===== config.mk =====
export PLATFORM = asap7
export DESIGN_NAME = lamp_bus_arbiter
export DESIGN_NICKNAME = d
export VERILOG_FILES = /design/src/rtl/lamp_bus_arbiter.sv
export SDC_FILE = /design/constraint.sdc
export NUM_CORES = 1
export LEC_CHECK = 0
export ABC_AREA = 1
export BUFFER_PORTS_ARGS = -buffer_cell BUFx2_ASAP7_75t_R
export CAP_MARGIN = 10
export CORE_ASPECT_RATIO = 0.6
export CORE_MARGIN = 1
export CORE_UTILIZATION = 40
export CORNER = WC
export DETAILED_ROUTE_END_ITERATION = 8
export GPL_ROUTABILITY_DRIVEN = 0
export SETUP_SLACK_MARGIN = 20.0
export SLEW_MARGIN = 20
export SYNTH_ARGS = -nofsm -noshare
export SYNTH_HDL_FRONTEND = slang
export SYNTH_SLANG_ARGS = --single-unit

===== constraint.sdc =====
# times in ps, capacitances in fF
create_clock -name clock -period 810 [get_ports clock]
set_input_delay 162 -clock clock [delete_from_list [all_inputs] [get_ports clock]]
set_output_delay 162 -clock clock [all_outputs]
set_load 3 [all_outputs]

===== src/rtl/lamp_bus_arbiter.sv =====
// lamp_bus_arbiter: round-robin owner of the lamp-card parallel bus with timed setup/strobe/hold/turnaround cycles
module lamp_bus_arbiter #(
  parameter int SETUP_CYCLES      = 3,
  parameter int STROBE_CYCLES     = 6,
  parameter int HOLD_CYCLES       = 3,
  parameter int TURNAROUND_CYCLES = 2
) (
  input  logic        clock,
  input  logic        reset,
  input  logic [2:0]  req,
  input  logic [2:0]  req_rnw,
  input  logic [11:0] req_board,
  input  logic [8:0]  req_addr,
  input  logic [23:0] req_wdata,
  output logic [2:0]  done,
  output logic [7:0]  rdata,
  output logic        busy,
  output logic [3:0]  BOARD_X,
  output logic [2:0]  AddessPortPin,
  output logic [7:0]  Data_Out_Port,
  output logic        data_dir,
  input  logic [7:0]  Data_In_Port,
  output logic        RdP,
  output logic        WrP
);
  typedef enum logic [2:0] {IDLE, SETUP, STROBE, HOLD, TURN} state_t;
  localparam int CW = 8;
  state_t state, state_nx;
  logic [CW-1:0] cnt, cnt_nx;
  logic [1:0] ptr, ptr_nx, gnt, gnt_nx, pick, p1, p2;
  logic last;
  logic rnw_q;
  logic [3:0] board_q;
  logic [2:0] addr_q;
  logic [7:0] wdata_q;
  function automatic logic [1:0] nxt(input logic [1:0] v);
    return v == 2'd2 ? 2'd0 : v + 2'd1;
  endfunction
  assign last = cnt == '0;
  assign busy = state != IDLE;
  always_comb begin
    p1 = nxt(ptr);
    p2 = nxt(p1);
    pick = req[ptr] ? ptr : req[p1] ? p1 : p2;
  end
  always_comb begin
    state_nx = state;
    cnt_nx = last ? cnt : cnt - 1'b1;
    ptr_nx = ptr;
    gnt_nx = gnt;
    unique case (state)
      IDLE: if (|req) begin
        state_nx = SETUP;
        cnt_nx = CW'(SETUP_CYCLES - 1);
        gnt_nx = pick;
        ptr_nx = nxt(pick);
      end
      SETUP: if (last) begin
        state_nx = STROBE;
        cnt_nx = CW'(STROBE_CYCLES - 1);
      end
      STROBE: if (last) begin
        state_nx = HOLD;
        cnt_nx = CW'(HOLD_CYCLES - 1);
      end
      HOLD: if (last) begin
        state_nx = TURN;
        cnt_nx = CW'(TURNAROUND_CYCLES - 1);
      end
      TURN: if (last) state_nx = IDLE;
      default: state_nx = IDLE;
    endcase
  end
  // Pin outputs are registered from the current state, so they trail the FSM by one clock
  always_ff @(posedge clock or posedge reset) begin
    if (reset) begin
      state <= IDLE;
      cnt <= '0;
      ptr <= '0;
      gnt <= '0;
      rnw_q <= 1'b0;
      board_q <= '0;
      addr_q <= '0;
      wdata_q <= '0;
      BOARD_X <= '0;
      AddessPortPin <= '0;
      Data_Out_Port <= '0;
      rdata <= '0;
      done <= '0;
      data_dir <= 1'b0;
      RdP <= 1'b1;
      WrP <= 1'b1;
    end else begin
      state <= state_nx;
      cnt <= cnt_nx;
      ptr <= ptr_nx;
      gnt <= gnt_nx;
      if (state == IDLE && |req) begin
        rnw_q <= req_rnw[pick];
        board_q <= req_board[4*int'(pick) +: 4];
        addr_q <= req_addr[3*int'(pick) +: 3];
        wdata_q <= req_wdata[8*int'(pick) +: 8];
      end
      if (state != IDLE) begin
        BOARD_X <= board_q;
        AddessPortPin <= addr_q;
      end
      if (state == SETUP && !rnw_q) Data_Out_Port <= wdata_q;
      if (state == STROBE && last && rnw_q) rdata <= Data_In_Port;
      data_dir <= !rnw_q && (state inside {SETUP, STROBE, HOLD});
      RdP <= !(rnw_q && state == STROBE);
      WrP <= !(!rnw_q && state == STROBE);
      done <= (state == TURN && cnt == CW'(TURNAROUND_CYCLES - 1)) ? 3'b001 << gnt : 3'b000;
    end
  end
endmodule

* Yosys cells after proc, flatten, opt, wreduce, memory -nomap -nowiden
Index checks and enable logic that the tools add are counted.
Cells by class: $add $sub $neg 4, multipliers 1, divide/modulo/power cells 0, magnitude comparators 3, equality and inequality tests 13, shifts and indexed selects 4, muxes and demuxes 24, bitwise logic cells 0, reductions and logical operators 18
Operators with widths (count):
- two-way mux 8 bit | 5
- case mux 8 bit (4 select lines) | 1
- indexed part select 24 x 6 -> 8 bit | 1
- two-way mux 3 bit | 6
- case mux 3 bit (5 select lines) | 1
- indexed part select 12 x 5 -> 4 bit | 1
- two-way mux 2 bit | 5
- inequality test 2 bit, second input constant | 5
- < comparator 2 x 3 -> 1 bit, second input constant | 3
- indexed part select 9 x 5 -> 3 bit | 1
- == test 8 x 1 -> 1 bit, second input constant | 1
- logical AND 1 bit | 8
- logical NOT 8 bit | 1
- subtractor 8 x 1 -> 8 bit, second input constant | 1
- adder 2 x 1 -> 2 bit, second input constant | 3
- binary-select mux 1 bit (select 2 bit) | 3
- == test 2 bit, second input constant | 3
- == test 3 x 2 -> 1 bit, second input constant | 2
- nonzero test 3 bit | 2
- AND reduction 5 bit | 1
- multiplier 2 x 2 -> 4 bit, first input constant | 1
- == test 3 x 1 -> 1 bit, second input constant | 1
- == test 3 bit, second input constant | 1
- logical NOT 1 bit | 3
- other kinds (5) | 7
Word-level totals: flip-flop bits (word level) 60, latch bits 0, memory bits (writable) 0, ROM bits 0, output and inout port bits 30, logic and storage cells 83, memories kept 0

* Longest topological paths before layout
Gate-level depths: netlist of the first run.
depth in word-level cells 8, depth in mapped cells 9

* Worst setup path before layout of the first run
No wires, ideal clock.
kind input to register, start in req[1], end reg addr_q[0], setup time 36.5 ps, arrival 410.9 ps, data required time 773.5 ps, setup slack 362.6 ps, stages on the path 7, path buffers 1, cell sequence INVx1 -> OAI21x1 -> OAI21x1 -> OAI21x1 -> BUFx3 -> OAI21x1 -> OAI21x1
On the way: word-level cells in the longest chain between the ends 6, elaborated cells between the ends (all ways) 10, those cells by class mul: 1; shift: 1; mux: 6; reduce/logical: 2
RTL lines:
- start: declaration | line 10 | input logic [2:0] req,
- binary-select mux 1 bit (select 2 bit) | line 44 | pick = req[ptr] ? ptr : req[p1] ? p1 : p2;
- two-way mux 1 bit (implied by the code) | line 44
- two-way mux 2 bit (2 in a row) | line 44
- multiplier 2 x 2 -> 4 bit | line 101 | addr_q <= req_addr[3*int'(pick) +: 3];
- indexed part select 9 x 5 -> 3 bit | line 101
- end signal: assignment | line 101
- end: declaration | line 34 | logic [2:0] addr_q;
Several ways; a longest one is shown, not always the timed one. The select of a mux whose other input is x is not followed. A chain may end at the register's enable or synchronous reset.

* Worst setup path in the final report of the first run
start reg state[0], end out busy
On the way: word-level cells in the longest chain between the ends 1
RTL lines:
- start: declaration | line 28 | state_t state, state_nx;
- start signal: assignment | line 94 | state <= state_nx;
- nonzero test 3 bit | line 40 | assign busy = state != IDLE;
- end: declaration | line 17 | output logic busy,
No other way between the ends.

==> results.md, run 1 <==
* Cell Area, Synth at between 40 and 50 sq um
* Min cycle time layout at approximately 630 ps
* Syn. warnings at 1
* R2R Path Start: state[0]
* Clock buffer depth at 2
* Largest net degree at the start of global routing at 39
* Critical Path Max Stage Delay at 145 ps
* HP Class: flop to flop
* Vias in the first global route at 3336
* Drt wl/cell at roughly 1.8 um
* Core area at about 120 sq um
* Peak supply drop at around 1.6 mV
* Netlist cell types at 32
* Share of cells above drive strength 1 at 27.78%
* Slowest CP cell: AND3x1
* Via-per-instance ratio at ~6.3
* Setup crit start kind: flop
* Routed Antenna Nets at 0
* Cells after DPL at 533
* Clock Skews at about 6.3 ps
* Pwr/cell area at just under 7000 nW/um^2
* Cts hold-fix bufs at 0
* Critical Path Start: state[0]
* Inserted Clock Buffers at 9
* RSZ-0062 raised after global routing: no
* Post-CTS sizing at 0
* Register area share after synthesis at between 40% and 50%
* Top-area cell type share of the netlist area at 46.65%
* Simple-Gate Fraction of Synth Area at about 18%
* Commonest cells in the netlist: 59 x DFFASRHQNx1, 59 x OAI21x1, 57 x NOR2x1
* Worst Hold Launch: rnw_q
* # IOs at between 90 and 100
* Layout Cells excl Fill at ~550
* Max-slew violation count at 0
* Initial Utilization at 40.64%
* Filler instances at ~680
* Root Buffer Master: BUFx4
* Die extent in y at around 10 um
* Slew margin rel. at between 20% and 30%
* Drt first-iter violations at between 80 and 90
* Cells after Synth at 335
* Post-Route WL at approximately 970 um
* Adder-cell share of the synthesized area at 0%
* Gr usage total at about 7.4%
* Crit path cell chain: AND3x1 > INVx1 > BUFx2
* Actual slew at the worst max-slew pin at about 240 ps
* Max FO, Critical Path at 16
* Vias at around 3500
* Final setup fails at 0
* Max_cap viols at 0
* Fin crit share at 77.96%
* Fin nets at approximately 540
* Top cells by area, synth: DFFASRHQNx1 47%, OAI21x1 14%, NOR2x1 10%, AOI21x1 5.1%, INVx1 4.7%
* WS Path Type: flop to primary output
* CTS H-tree depth at 3
* Remaining routing DRC violations at 0
* Worst EP required at around 650 ps
* Setup Fix Bufs, Post-CTS at 0
* N_diodes at 0
* Die width at 16.13 um
* CTS tree: built
* Fin. Hold Viols at 0
* CTS sink cnt at 59
* Setup_tns at 0 ps
* Die footprint at approximately 170 sq um
* Synth Register Bits at just under 60
* Global-route wire length before repair at ~1600 um
* Most used DFF post-synth: DFFASRHQNx1
* Top cell type by total area after synthesis: DFFASRHQNx1
* Post-synth ARST share at 100.0%
* Status: completed
* Syn Area/Cell at between 0.1 and 0.15 sq um
* Hpwl dp at 744.1 um
* Leak at 0.5206 uW
* Skew-Pair Late Insertion Delay at between 80 and 90 ps
* Site row count at 31
* CP Buf/Inv Count at 2
* Main combinational cell family by area after synthesis: compound AO/OA/AOI/OAI gates
* Area delta synth->final at 23.21%
* Complex-gate fraction of the synthesized area at 24.88%
* Gr ovfl total at 0
* CP Data Arrival Time at between 400 and 500 ps
* Port bufs at 90
* Clk slew on worst S/H paths at 29 ps
* Post-synthesis xor/xnor area fraction at less than 1%
* CP Capture Type: primary output
* Delay-heaviest family, CP: simple AND/OR/NAND/NOR gates
* Fmax at 1.584 GHz
* First-pass DRT Iterations at 3
-- stage by stage --
stage / power, uW / hold WS (ps) / worst slack [ps] / instance area (sq um) / util (%)
6_report: 402.1 / 83.35 / 178.5 / 59.06 / 50.07
5_1_grt: 421.3 / 88.72 / 150.5 / 59.06 / 50.07
4_1_cts: 405.0 / 85.21 / 168.3 / 59.06 / 50.07
3_5_place_dp: 349.4 / 86.01 / 253.3 / 57.21 / 48.50
3_3_place_gp: 347.6 / 84.79 / 259.8 / 57.21 / 48.50
2_1_floorplan: 323.2 / 78.20 / 283.5 / 50.48 / -
-- state kept, by name, indices dropped and copies added (netlist names), 2 cells and up --
register and cells:
AddessPortPin 3, BOARD_X 4, Data_Out_Port 8, addr_q 3, board_q 4, cnt 8
done 3, ptr 2, rdata 8, state 3, wdata_q 8
-- layer usage --
layer | vias to the layer above | wire length [um] | part of all wire (%) | GRT usage [%]
M4 | 64 | 102 | 11 | 4.038
M6 | 0 | 0 | 0 | 0
M2 | 1898 | 408 | 42 | 17.62
M7 | - | 0 | 0 | 0
M3 | 187 | 405 | 42 | 12.22
M5 | 0 | 52 | 5.4 | 2.939
M1 | 1302 | - | - | -
-- kinds of logic (layout without fill, tap and decap cells) --
| logic type | count (synthesis) | after routing |
|---|---|---|
| AO/OA/AOI/OAI | 107 | 107 |
| AND/OR/NAND/NOR | 94 | 94 |
| buffers and inverters | 72 | 165 |
| flip-flops | 59 | 59 |
| XOR/XNOR | 2 | 2 |
| other | 1 | 59 |
-- area by class of cell --
cell class / count / area, sq um / share of cell area (%)
multi-input cells: 203 / 21.00 / 35.55
repair buffers: 94 / 6.853 / 11.60
well taps: 62 / 1.808 / 3.061
flip-flops and latches: 59 / 22.37 / 37.87
inverters: 56 / 2.610 / 4.419
tie cells: 59 / 2.581 / 4.369
clock buffers: 15 / 1.852 / 3.135
-- where the power goes --
part | switching [uW] | internal [uW]
logic | 135 | 82.7
clock network | 22.7 | 32.7
registers | 21.2 | 108
-- worst register-to-register path, stage delays in order (launching register included) --
cell	delay, ps
DFFASRHQNx1	125
AND3x1	146
NAND2x2	68
AOI21x1	39
BUFx2	88
AOI21x1	44
OAI21x1	17
-- path summary, 6_finish.rpt --
check / to / slack [ps] / depth (start not counted)
setup / recovery: busy / 179 / 3
hold / removal: WrP / 83 / 1
setup reg to reg: addr_q[1] / 256 / 6
hold reg to reg: WrP / 83 / 1
max in group asynchronous: BOARD_X[2] / 517 / 3
min in group asynchronous: wdata_q[5] / 115 / 2
-- layout by cell type, fill, tap and decap left out, drive strengths merged, types with 2 or more instances in the layout --
master       n
BUF        109
DFFASRHQN   59
TIEHI       59
OAI21       59
NOR2        58
INV         56
AOI21       21
AO21        21
NAND2       13
AND2         8
AND3         5
OA21         3
AND5         3
OR3          2
AND4         2
XOR2         2
(Power assumes the default switching activity.)
==> inputs of run 2 (changes only) <==
clock period = 610 ps   (was 810 ps; I/O delays follow)
==> run 2 against run 1 <==
Net effect:
- combinational power increased by 32%
- cell area decreased by 0.77%
- non-clock buffer count grew 1
- core utilization decreased by 0.38 points
- critical endpoint unchanged
- total power grew 28%
- final cell count down 0.18%
- clock-buffer cell count shrank 2
- largest cell class unchanged
- clock power up 3%
- die area unchanged
- flip-flop and latch count is the same
==> results.md, run 2 (same netlist as run 1, synthesis figures left out) <==
* Status: completed
* Design Power at 516.5 uW (+28%)
* Setup Fix Bufs, Post-CTS at 0 (unchanged)
* Crit path cell chain: AND3x1 > INVx1 > BUFx2
* Hpwl dp at 754.2 um (+1.4%)
* M4 Track Usage GR at 4.084% (+0.046 points)
* Post-CTS sizing at 0 (unchanged)
* Core area at 118.0 sq um (unchanged)
* Critical Path Max Stage Delay at 126 ps (-19 ps)
* Fin. Hold Viols at 0 (unchanged)
* Cells after DPL at 534 (+0.19%)
* Fin nets at 544 (+0.18%)
* Initial Utilization at 40.64% (unchanged)
* Root Buffer Master: BUFx4
* Die footprint at 169.1 sq um (unchanged)
* Site row count at 31 (unchanged)
* Clock Skews at 5.215 ps (-1.073 ps)
* Port bufs at 90 (unchanged)
* Leak at 0.5104 uW (-2.0%)
* Die extent in y at 10.48 um (unchanged)
* Clock buffer depth at 2 (unchanged)
* Most frequent cells in the layout: 97 x BUFx2, 59 x DFFASRHQNx1, 59 x TIEHIx1, 59 x OAI21x1, 57 x NOR2x1
* Pwr/cell area at 8812 nW/um^2 (+29%)
* Routed Antenna Nets at 0 (unchanged)
* Vias at 3326 (-3.6%)
* Setup_tns at 0 ps (unchanged)
* CTS H-tree depth at 3 (unchanged)
* Most Crowded Layer GR: M2
* Gr ovfl total at 0 (unchanged)
* Actual slew at the worst max-slew pin at 228.8 ps (-8.909 ps)
* WS Path Type: flop to primary output
* Area delta synth->final at 22.26%
* N_diodes at 0 (unchanged)
* CTS tree: built
* Remaining routing DRC violations at 0 (unchanged)
* Clk slew on worst S/H paths at 28 ps (about the same)
* Via-per-instance ratio at 6.080 (-3.4%)
* Drt first-iter violations at 48 (-42%)
* Inserted Clock Buffers at 9 (unchanged)
* Fin crit share at 80.18%
* RSZ-0062 raised after global routing: no
* Skew-Pair Late Insertion Delay at 88 ps (about the same)
* Max_cap viols at 0 (unchanged)
* Gr usage total at 7.353% (-0.052 points)
* Min cycle time layout at slightly below 500 ps
* Global-route wire length before repair at 1566 um (-1.4%)
* # IOs at 91 (unchanged)
* GRT M2 Usage at 18.00% (+0.38 points)
* Share of cells above drive strength 1 at 27.63% (-0.15 points)
* Slew margin rel. at 28.50% (+2.8 points)
* CTS sink cnt at 59 (unchanged)
* Max-slew violation count at 0 (unchanged)
* First-pass DRT Iterations at 3 (unchanged)
* M3 Usage GRT at 12.03% (-0.18 points)
* Post-DP Area at 57.30 sq um (+0.15%)
* Delay-heaviest family, CP: flip-flops
* CP Data Arrival Time at 367 ps (-102 ps)
* HP Class: input pin to flop
* Layout Cells excl Fill at 547 (-0.18%)
* Most common cell after layout, fill and taps aside: BUFx2
* Die width at 16.13 um (unchanged)
* Slowest CP cell: DFFASRHQNx1
* Vias in the first global route at 3295 (-1.2%)
* Worst EP required at 488 ps (-160 ps)
* Cts hold-fix bufs at 0 (unchanged)
* Final instance area at 58.61 sq um (-0.77%)
* CP Capture Type: primary output
* Post-Route WL at 974 um (+0.62%)
* Largest net degree at the start of global routing at 42 (+7.7%)
* Max FO, Critical Path at 8 (-8)
* Setup crit start kind: flop
* Fmax at approximately 2.0 GHz
* Drt wl/cell at 1.781 um (+0.80%)
* CP Buf/Inv Count at 2 (unchanged)
* Peak supply drop at 2.953 mV (+85%)
* Final setup fails at 0 (unchanged)
==> run 2: changes by cell type in the layout (fill, tap and decap cells not counted) <==
cell | before | now
BUFx10 | 3 | 0
BUFx2 | 96 | 97
BUFx3 | 0 | 1
==> run 2: where the power goes <==
group          leakage, uW  switching, uW  internal [uW]
registers            0.138           28.5            143
clock network       0.0210           28.4           28.7
logic                0.351            178            110
total                0.510            235            281
==> run 2: area by class of cell <==
class / instances / area, sq um
fillers: 692 / 59.36
flip-flops and latches: 59 / 22.37
multi-input cells: 203 / 21.00
repair buffers: 95 / 6.940
inverters: 56 / 2.610
tie cells: 59 / 2.581
well taps: 62 / 1.808
clock buffers: 13 / 1.312
==> run 2: per-layer routing <==
metal / vias to the layer above / wire, um / share of wire, %
M5: 0 / 47 / 4.8
M1: 1301 / - / -
M3: 191 / 400 / 41
M6: 0 / 0 / 0
M7: - / 0 / 0
M2: 1776 / 421 / 43
M4: 58 / 105 / 11
==> run 2: stage by stage <==
| step | hold slack (ps) | util (%) | setup slack (ps) |
|---|---|---|---|
| 2_1_floorplan | 78.20 | - | 123.5 |
| 3_3_place_gp | 87.08 | 48.57 | 142.0 |
| 3_5_place_dp | 87.71 | 48.57 | 133.0 |
| 4_1_cts | 53.67 | 49.68 | 117.4 |
| 5_1_grt | 50.49 | 49.68 | 102.5 |
| 6_report | 56.14 | 49.68 | 120.9 |
==> run 2: final timing paths <==
path / start / end / slack (ps) / depth (start not counted)
setup / recovery: state[0] / busy / 121 / 3
hold / removal: Data_In_Port[6] / rdata[6] / 56 / 3
setup reg to reg: ptr[0] / wdata_q[6] / 131 / 7
hold reg to reg: rnw_q / WrP / 84 / 1
max in group asynchronous: reset / AddessPortPin[2] / 379 / 3
min in group asynchronous: reset / BOARD_X[0] / 79 / 2
==> run 2: tightest hold or removal path, stage by stage <==
cell	delay (ps)
BUFx2	23
INVx1	13
OAI21x1	12
==> inputs of run 3 (changes only) <==
ABC_AREA = 0   (was 1)
PLACE_DENSITY = 0.66   (was default)
clock period = 430 ps   (was 610 ps; I/O delays follow)
==> run 3 against run 2 <==
Net effect:
- routed wire length is 9.5% higher
- flip-flop and latch count stayed put
- via count is 8.4% higher
- core utilization is 3.6 points higher
- cell area is 0.62% higher
- sequential share of layout area is 0.24 points lower
- sequential power is 31% higher
- synthesized cell count is 6.0% lower
- largest power group unchanged
==> results.md, run 3 <==
* Post-synth ARST share at 100.0% (unchanged)
* Min cycle time layout at ~400 ps
* Port bufs at 90 (unchanged)
* Top-area cell type share of the netlist area at 49.39% (+2.7 points)
* Fin nets at 546 (+0.37%)
* Hpwl dp at 771 um (+2.2%)
* Fin. Hold Viols at 0 (unchanged)
* Area delta synth->final at 30.23%
* Root Buffer Master: BUFx4
* Max-slew violation count at 0 (unchanged)
* Final setup fails at 0 (unchanged)
* Most frequent cells in the layout: 112 x BUFx2, 59 x DFFASRHQNx1, 59 x TIEHIx1
* HP Class: input pin to flop
* Netlist cell types at 27 (-16%)
* Vias at 3607 (+8.4%)
* CTS sink cnt at 59 (unchanged)
* Drt first-iter violations at 71 (+48%)
* Top cells by area, synth: DFFASRHQNx1 49%, OA21x2 9.7%, INVx1 5.7%, AO221x1 5.2%, AO22x1 4.6%
* Worst R2R Path Depth at 6 (-1)
* Worst R2R Setup Slack at 38 ps (-93 ps)
* Skew-Pair Late Insertion Delay at 90 ps (+2 ps)
* First-pass DRT Iterations at 4 (+1)
* Initial Utilization at 40.92% (+0.28 points)
* Fin crit share at a little over nine tenths
* Setup crit start kind: flop
* Via-per-instance ratio at 6.558 (+7.9%)
* Gr usage total at 8.189% (+0.84 points)
* Gr ovfl total at 0 (unchanged)
* Share of cells above drive strength 1 at 43.88% (+16 points)
* Leak at 0.5881 uW (+15%)
* Clock buffer depth at 2 (unchanged)
* Setup_tns at 0 ps (unchanged)
* # IOs at 91 (unchanged)
* Synth Register Bits at 59 (unchanged)
* Commonest cells in the netlist: 59 x DFFASRHQNx1, 59 x INVx1, 43 x OA21x2
* Design Power at 691.4 uW (+34%)
* Top cell type by total area after synthesis: DFFASRHQNx1
* Logic pwr share at 53.2% (-2.5 points)
* Global-route wire length before repair at 1619 um (+3.4%)
* Peak supply drop at 3.295 mV (+12%)
* Most used DFF post-synth: DFFASRHQNx1
* Clock share of power at 14.3% (+3.2 points)
* Cells after Synth at 315 (-6.0%)
* Post-Route WL at 1067 um (+9.5%)
* CP Data Arrival Time at 317 ps (-50 ps)
* Remaining routing DRC violations at 0 (unchanged)
* M4 Wirelength at 128 um (+22%)
* Routed Antenna Nets at 0 (unchanged)
* N_diodes at 0 (unchanged)
* Pint at 435.3 uW (+55%)
* Die extent in y at 10.24 um (-2.3%)
* Most common cell after layout, fill and taps aside: BUFx2
* Clock Skews at 6.226 ps (+1.011 ps)
* Actual slew at the worst max-slew pin at 148.1 ps (-80.67 ps)
* R2R Path Start: cnt[7]
* Fmax at ~2.5 GHz
* Psw at 255.5 uW (+8.9%)
* Drt wl/cell at 1.940 um (+9.0%)
* Site row count at 30 (-3.2%)
* RSZ-0062 raised after global routing: yes
* Cell Area, Synth at 45.29 sq um (-5.5%)
* WS Path Type: flop to primary output
* Flop pwr share at 32.6% (-0.6 points)
* CP Capture Point: busy
* Status: completed
* Pwr/cell area at 11720 nW/um^2 (+33%)
* Syn Area/Cell at 0.1438 sq um (+0.46%)
* Inserted Clock Buffers at 9 (unchanged)
* Wl on M2 at 436 um (+3.6%)
* CTS tree: built
* Slew margin rel. at 53.71% (+25 points)
* Critical Path Start: state[0]
* Vias in the first global route at 3270 (-0.76%)
* Core area at 110.7 sq um (-6.2%)
* M3 routed wirelength at 455 um (+14%)
* CP Capture Type: primary output
* Clk slew on worst S/H paths at 33 ps (+4 ps)
* Die footprint at 161.2 sq um (-4.7%)
* Syn. warnings at 1 (unchanged)
* Register area share after synthesis at 49.39% (+2.7 points)
* CTS H-tree depth at 3 (unchanged)
* Reg-to-Reg End: rdata[3]
* Die width at 15.74 um (-2.5%)
* Max FO, Critical Path at 5 (-3)
* Largest net degree at the start of global routing at 49 (+17%)
* Worst EP required at 344 ps (-144 ps)
* Sw frac at 36.95% (-8.5 points)
* Max_cap viols at 0 (unchanged)
-- run 3: cell types whose count changed after synthesis, sizes merged, moves of 9 or more --
| cell | previous run | this run |
|---|---|---|
| NAND2 | 13 | 22 |
| AO22 | 0 | 16 |
| AND2 | 8 | 19 |
| OAI21 | 59 | 2 |
| OA21 | 3 | 43 |
| AO221 | 0 | 16 |
| AND3 | 5 | 17 |
| NOR2 | 58 | 0 |
| AOI21 | 21 | 2 |
-- run 3: area by class of cell --
type	count	area [sq um]
Timing Repair Buffer	121	9.215
Multi-Input combinational cell	176	18.72
Sequential cell	59	22.37
Clock buffer	11	1.298
Tap cell	60	1.750
Tie cell	59	2.581
Inverter	59	2.624
Fill cell	586	51.69
Clock inverter	5	0.4228
-- run 3: power groups by stage --
stage	Sequential [uW]	Combinational [uW]	Clock, uW
2_1_floorplan	229	262	0
3_3_place_gp	226	323	0
3_5_place_dp	226	327	0
4_1_cts	223	338	99.8
5_1_grt	228	383	104
6_report	225	368	98.6
-- run 3: worst min path at each step --
| stage | start | to | slack [ps] | cells after the start |
|---|---|---|---|---|
| floorplan | cnt[7] | cnt[7] | 95 | 2 |
| global placement | cnt[7] | cnt[7] | 101 | 2 |
| finish | Data_In_Port[5] | rdata[5] | 27 | 2 |
| CTS | reset | rdata[7] | 4 | 2 |
| global route | Data_In_Port[1] | rdata[1] | 19 | 2 |
| detailed placement | AddessPortPin[1] | AddessPortPin[1] | 103 | 2 |
-- run 3: kinds of logic (layout without fill, tap and decap cells) --
group	Yosys count	count (layout)	share of synthesized area [%]
AOI/OAI and AO/OA	97	97	24.18
xor gates and xnor gates	5	5	1.771
buffers and inverters	79	196	9.562
other	1	59	0.09659
DFF	59	59	49.39
and+or+nand+nor	74	74	15.00
-- run 3: timing repair --
item | in CTS | in global routing
resized for setup | 6 | 3
hold buffers | 0 | 1
endpoints found under the setup margin | 17 | 19
pin swaps | 2 | 2
setup buffers | 7 | 5
endpoints found under the hold margin | 0 | 2
-- run 3: per-layer routing --
| metal | vias up | GRT usage [%] | part of all wire, % |
|---|---|---|---|
| M4 | 61 | 3.589 | 12 |
| M1 | 1340 | - | - |
| M5 | 0 | 2.557 | 4.3 |
| M2 | 1954 | 19.90 | 41 |
| M7 | - | 0 | 0 |
| M6 | 0 | 0 | 0 |
| M3 | 252 | 14.31 | 43 |
-- run 3: stage by stage --
step	cells	setup WS, ps	hold slack, ps	util [%]	instance area (sq um)
3_5_place_dp	521	2.779	102.9	50.50	55.89
5_1_grt	550	14.19	19.37	53.29	58.98
4_1_cts	544	17.79	4.201	52.82	58.45
2_1_floorplan	373	8.652	95.22	-	47.84
3_3_place_gp	521	14.49	101.2	50.50	55.89
6_report	550	26.91	26.90	53.29	58.98
-- run 3: worst max-delay path, cell delays in order (launching register included) --
cell and delay, ps:
DFFASRHQNx1 101, AND3x4 54, BUFx6f 29, INVx1 13, BUFx3 29
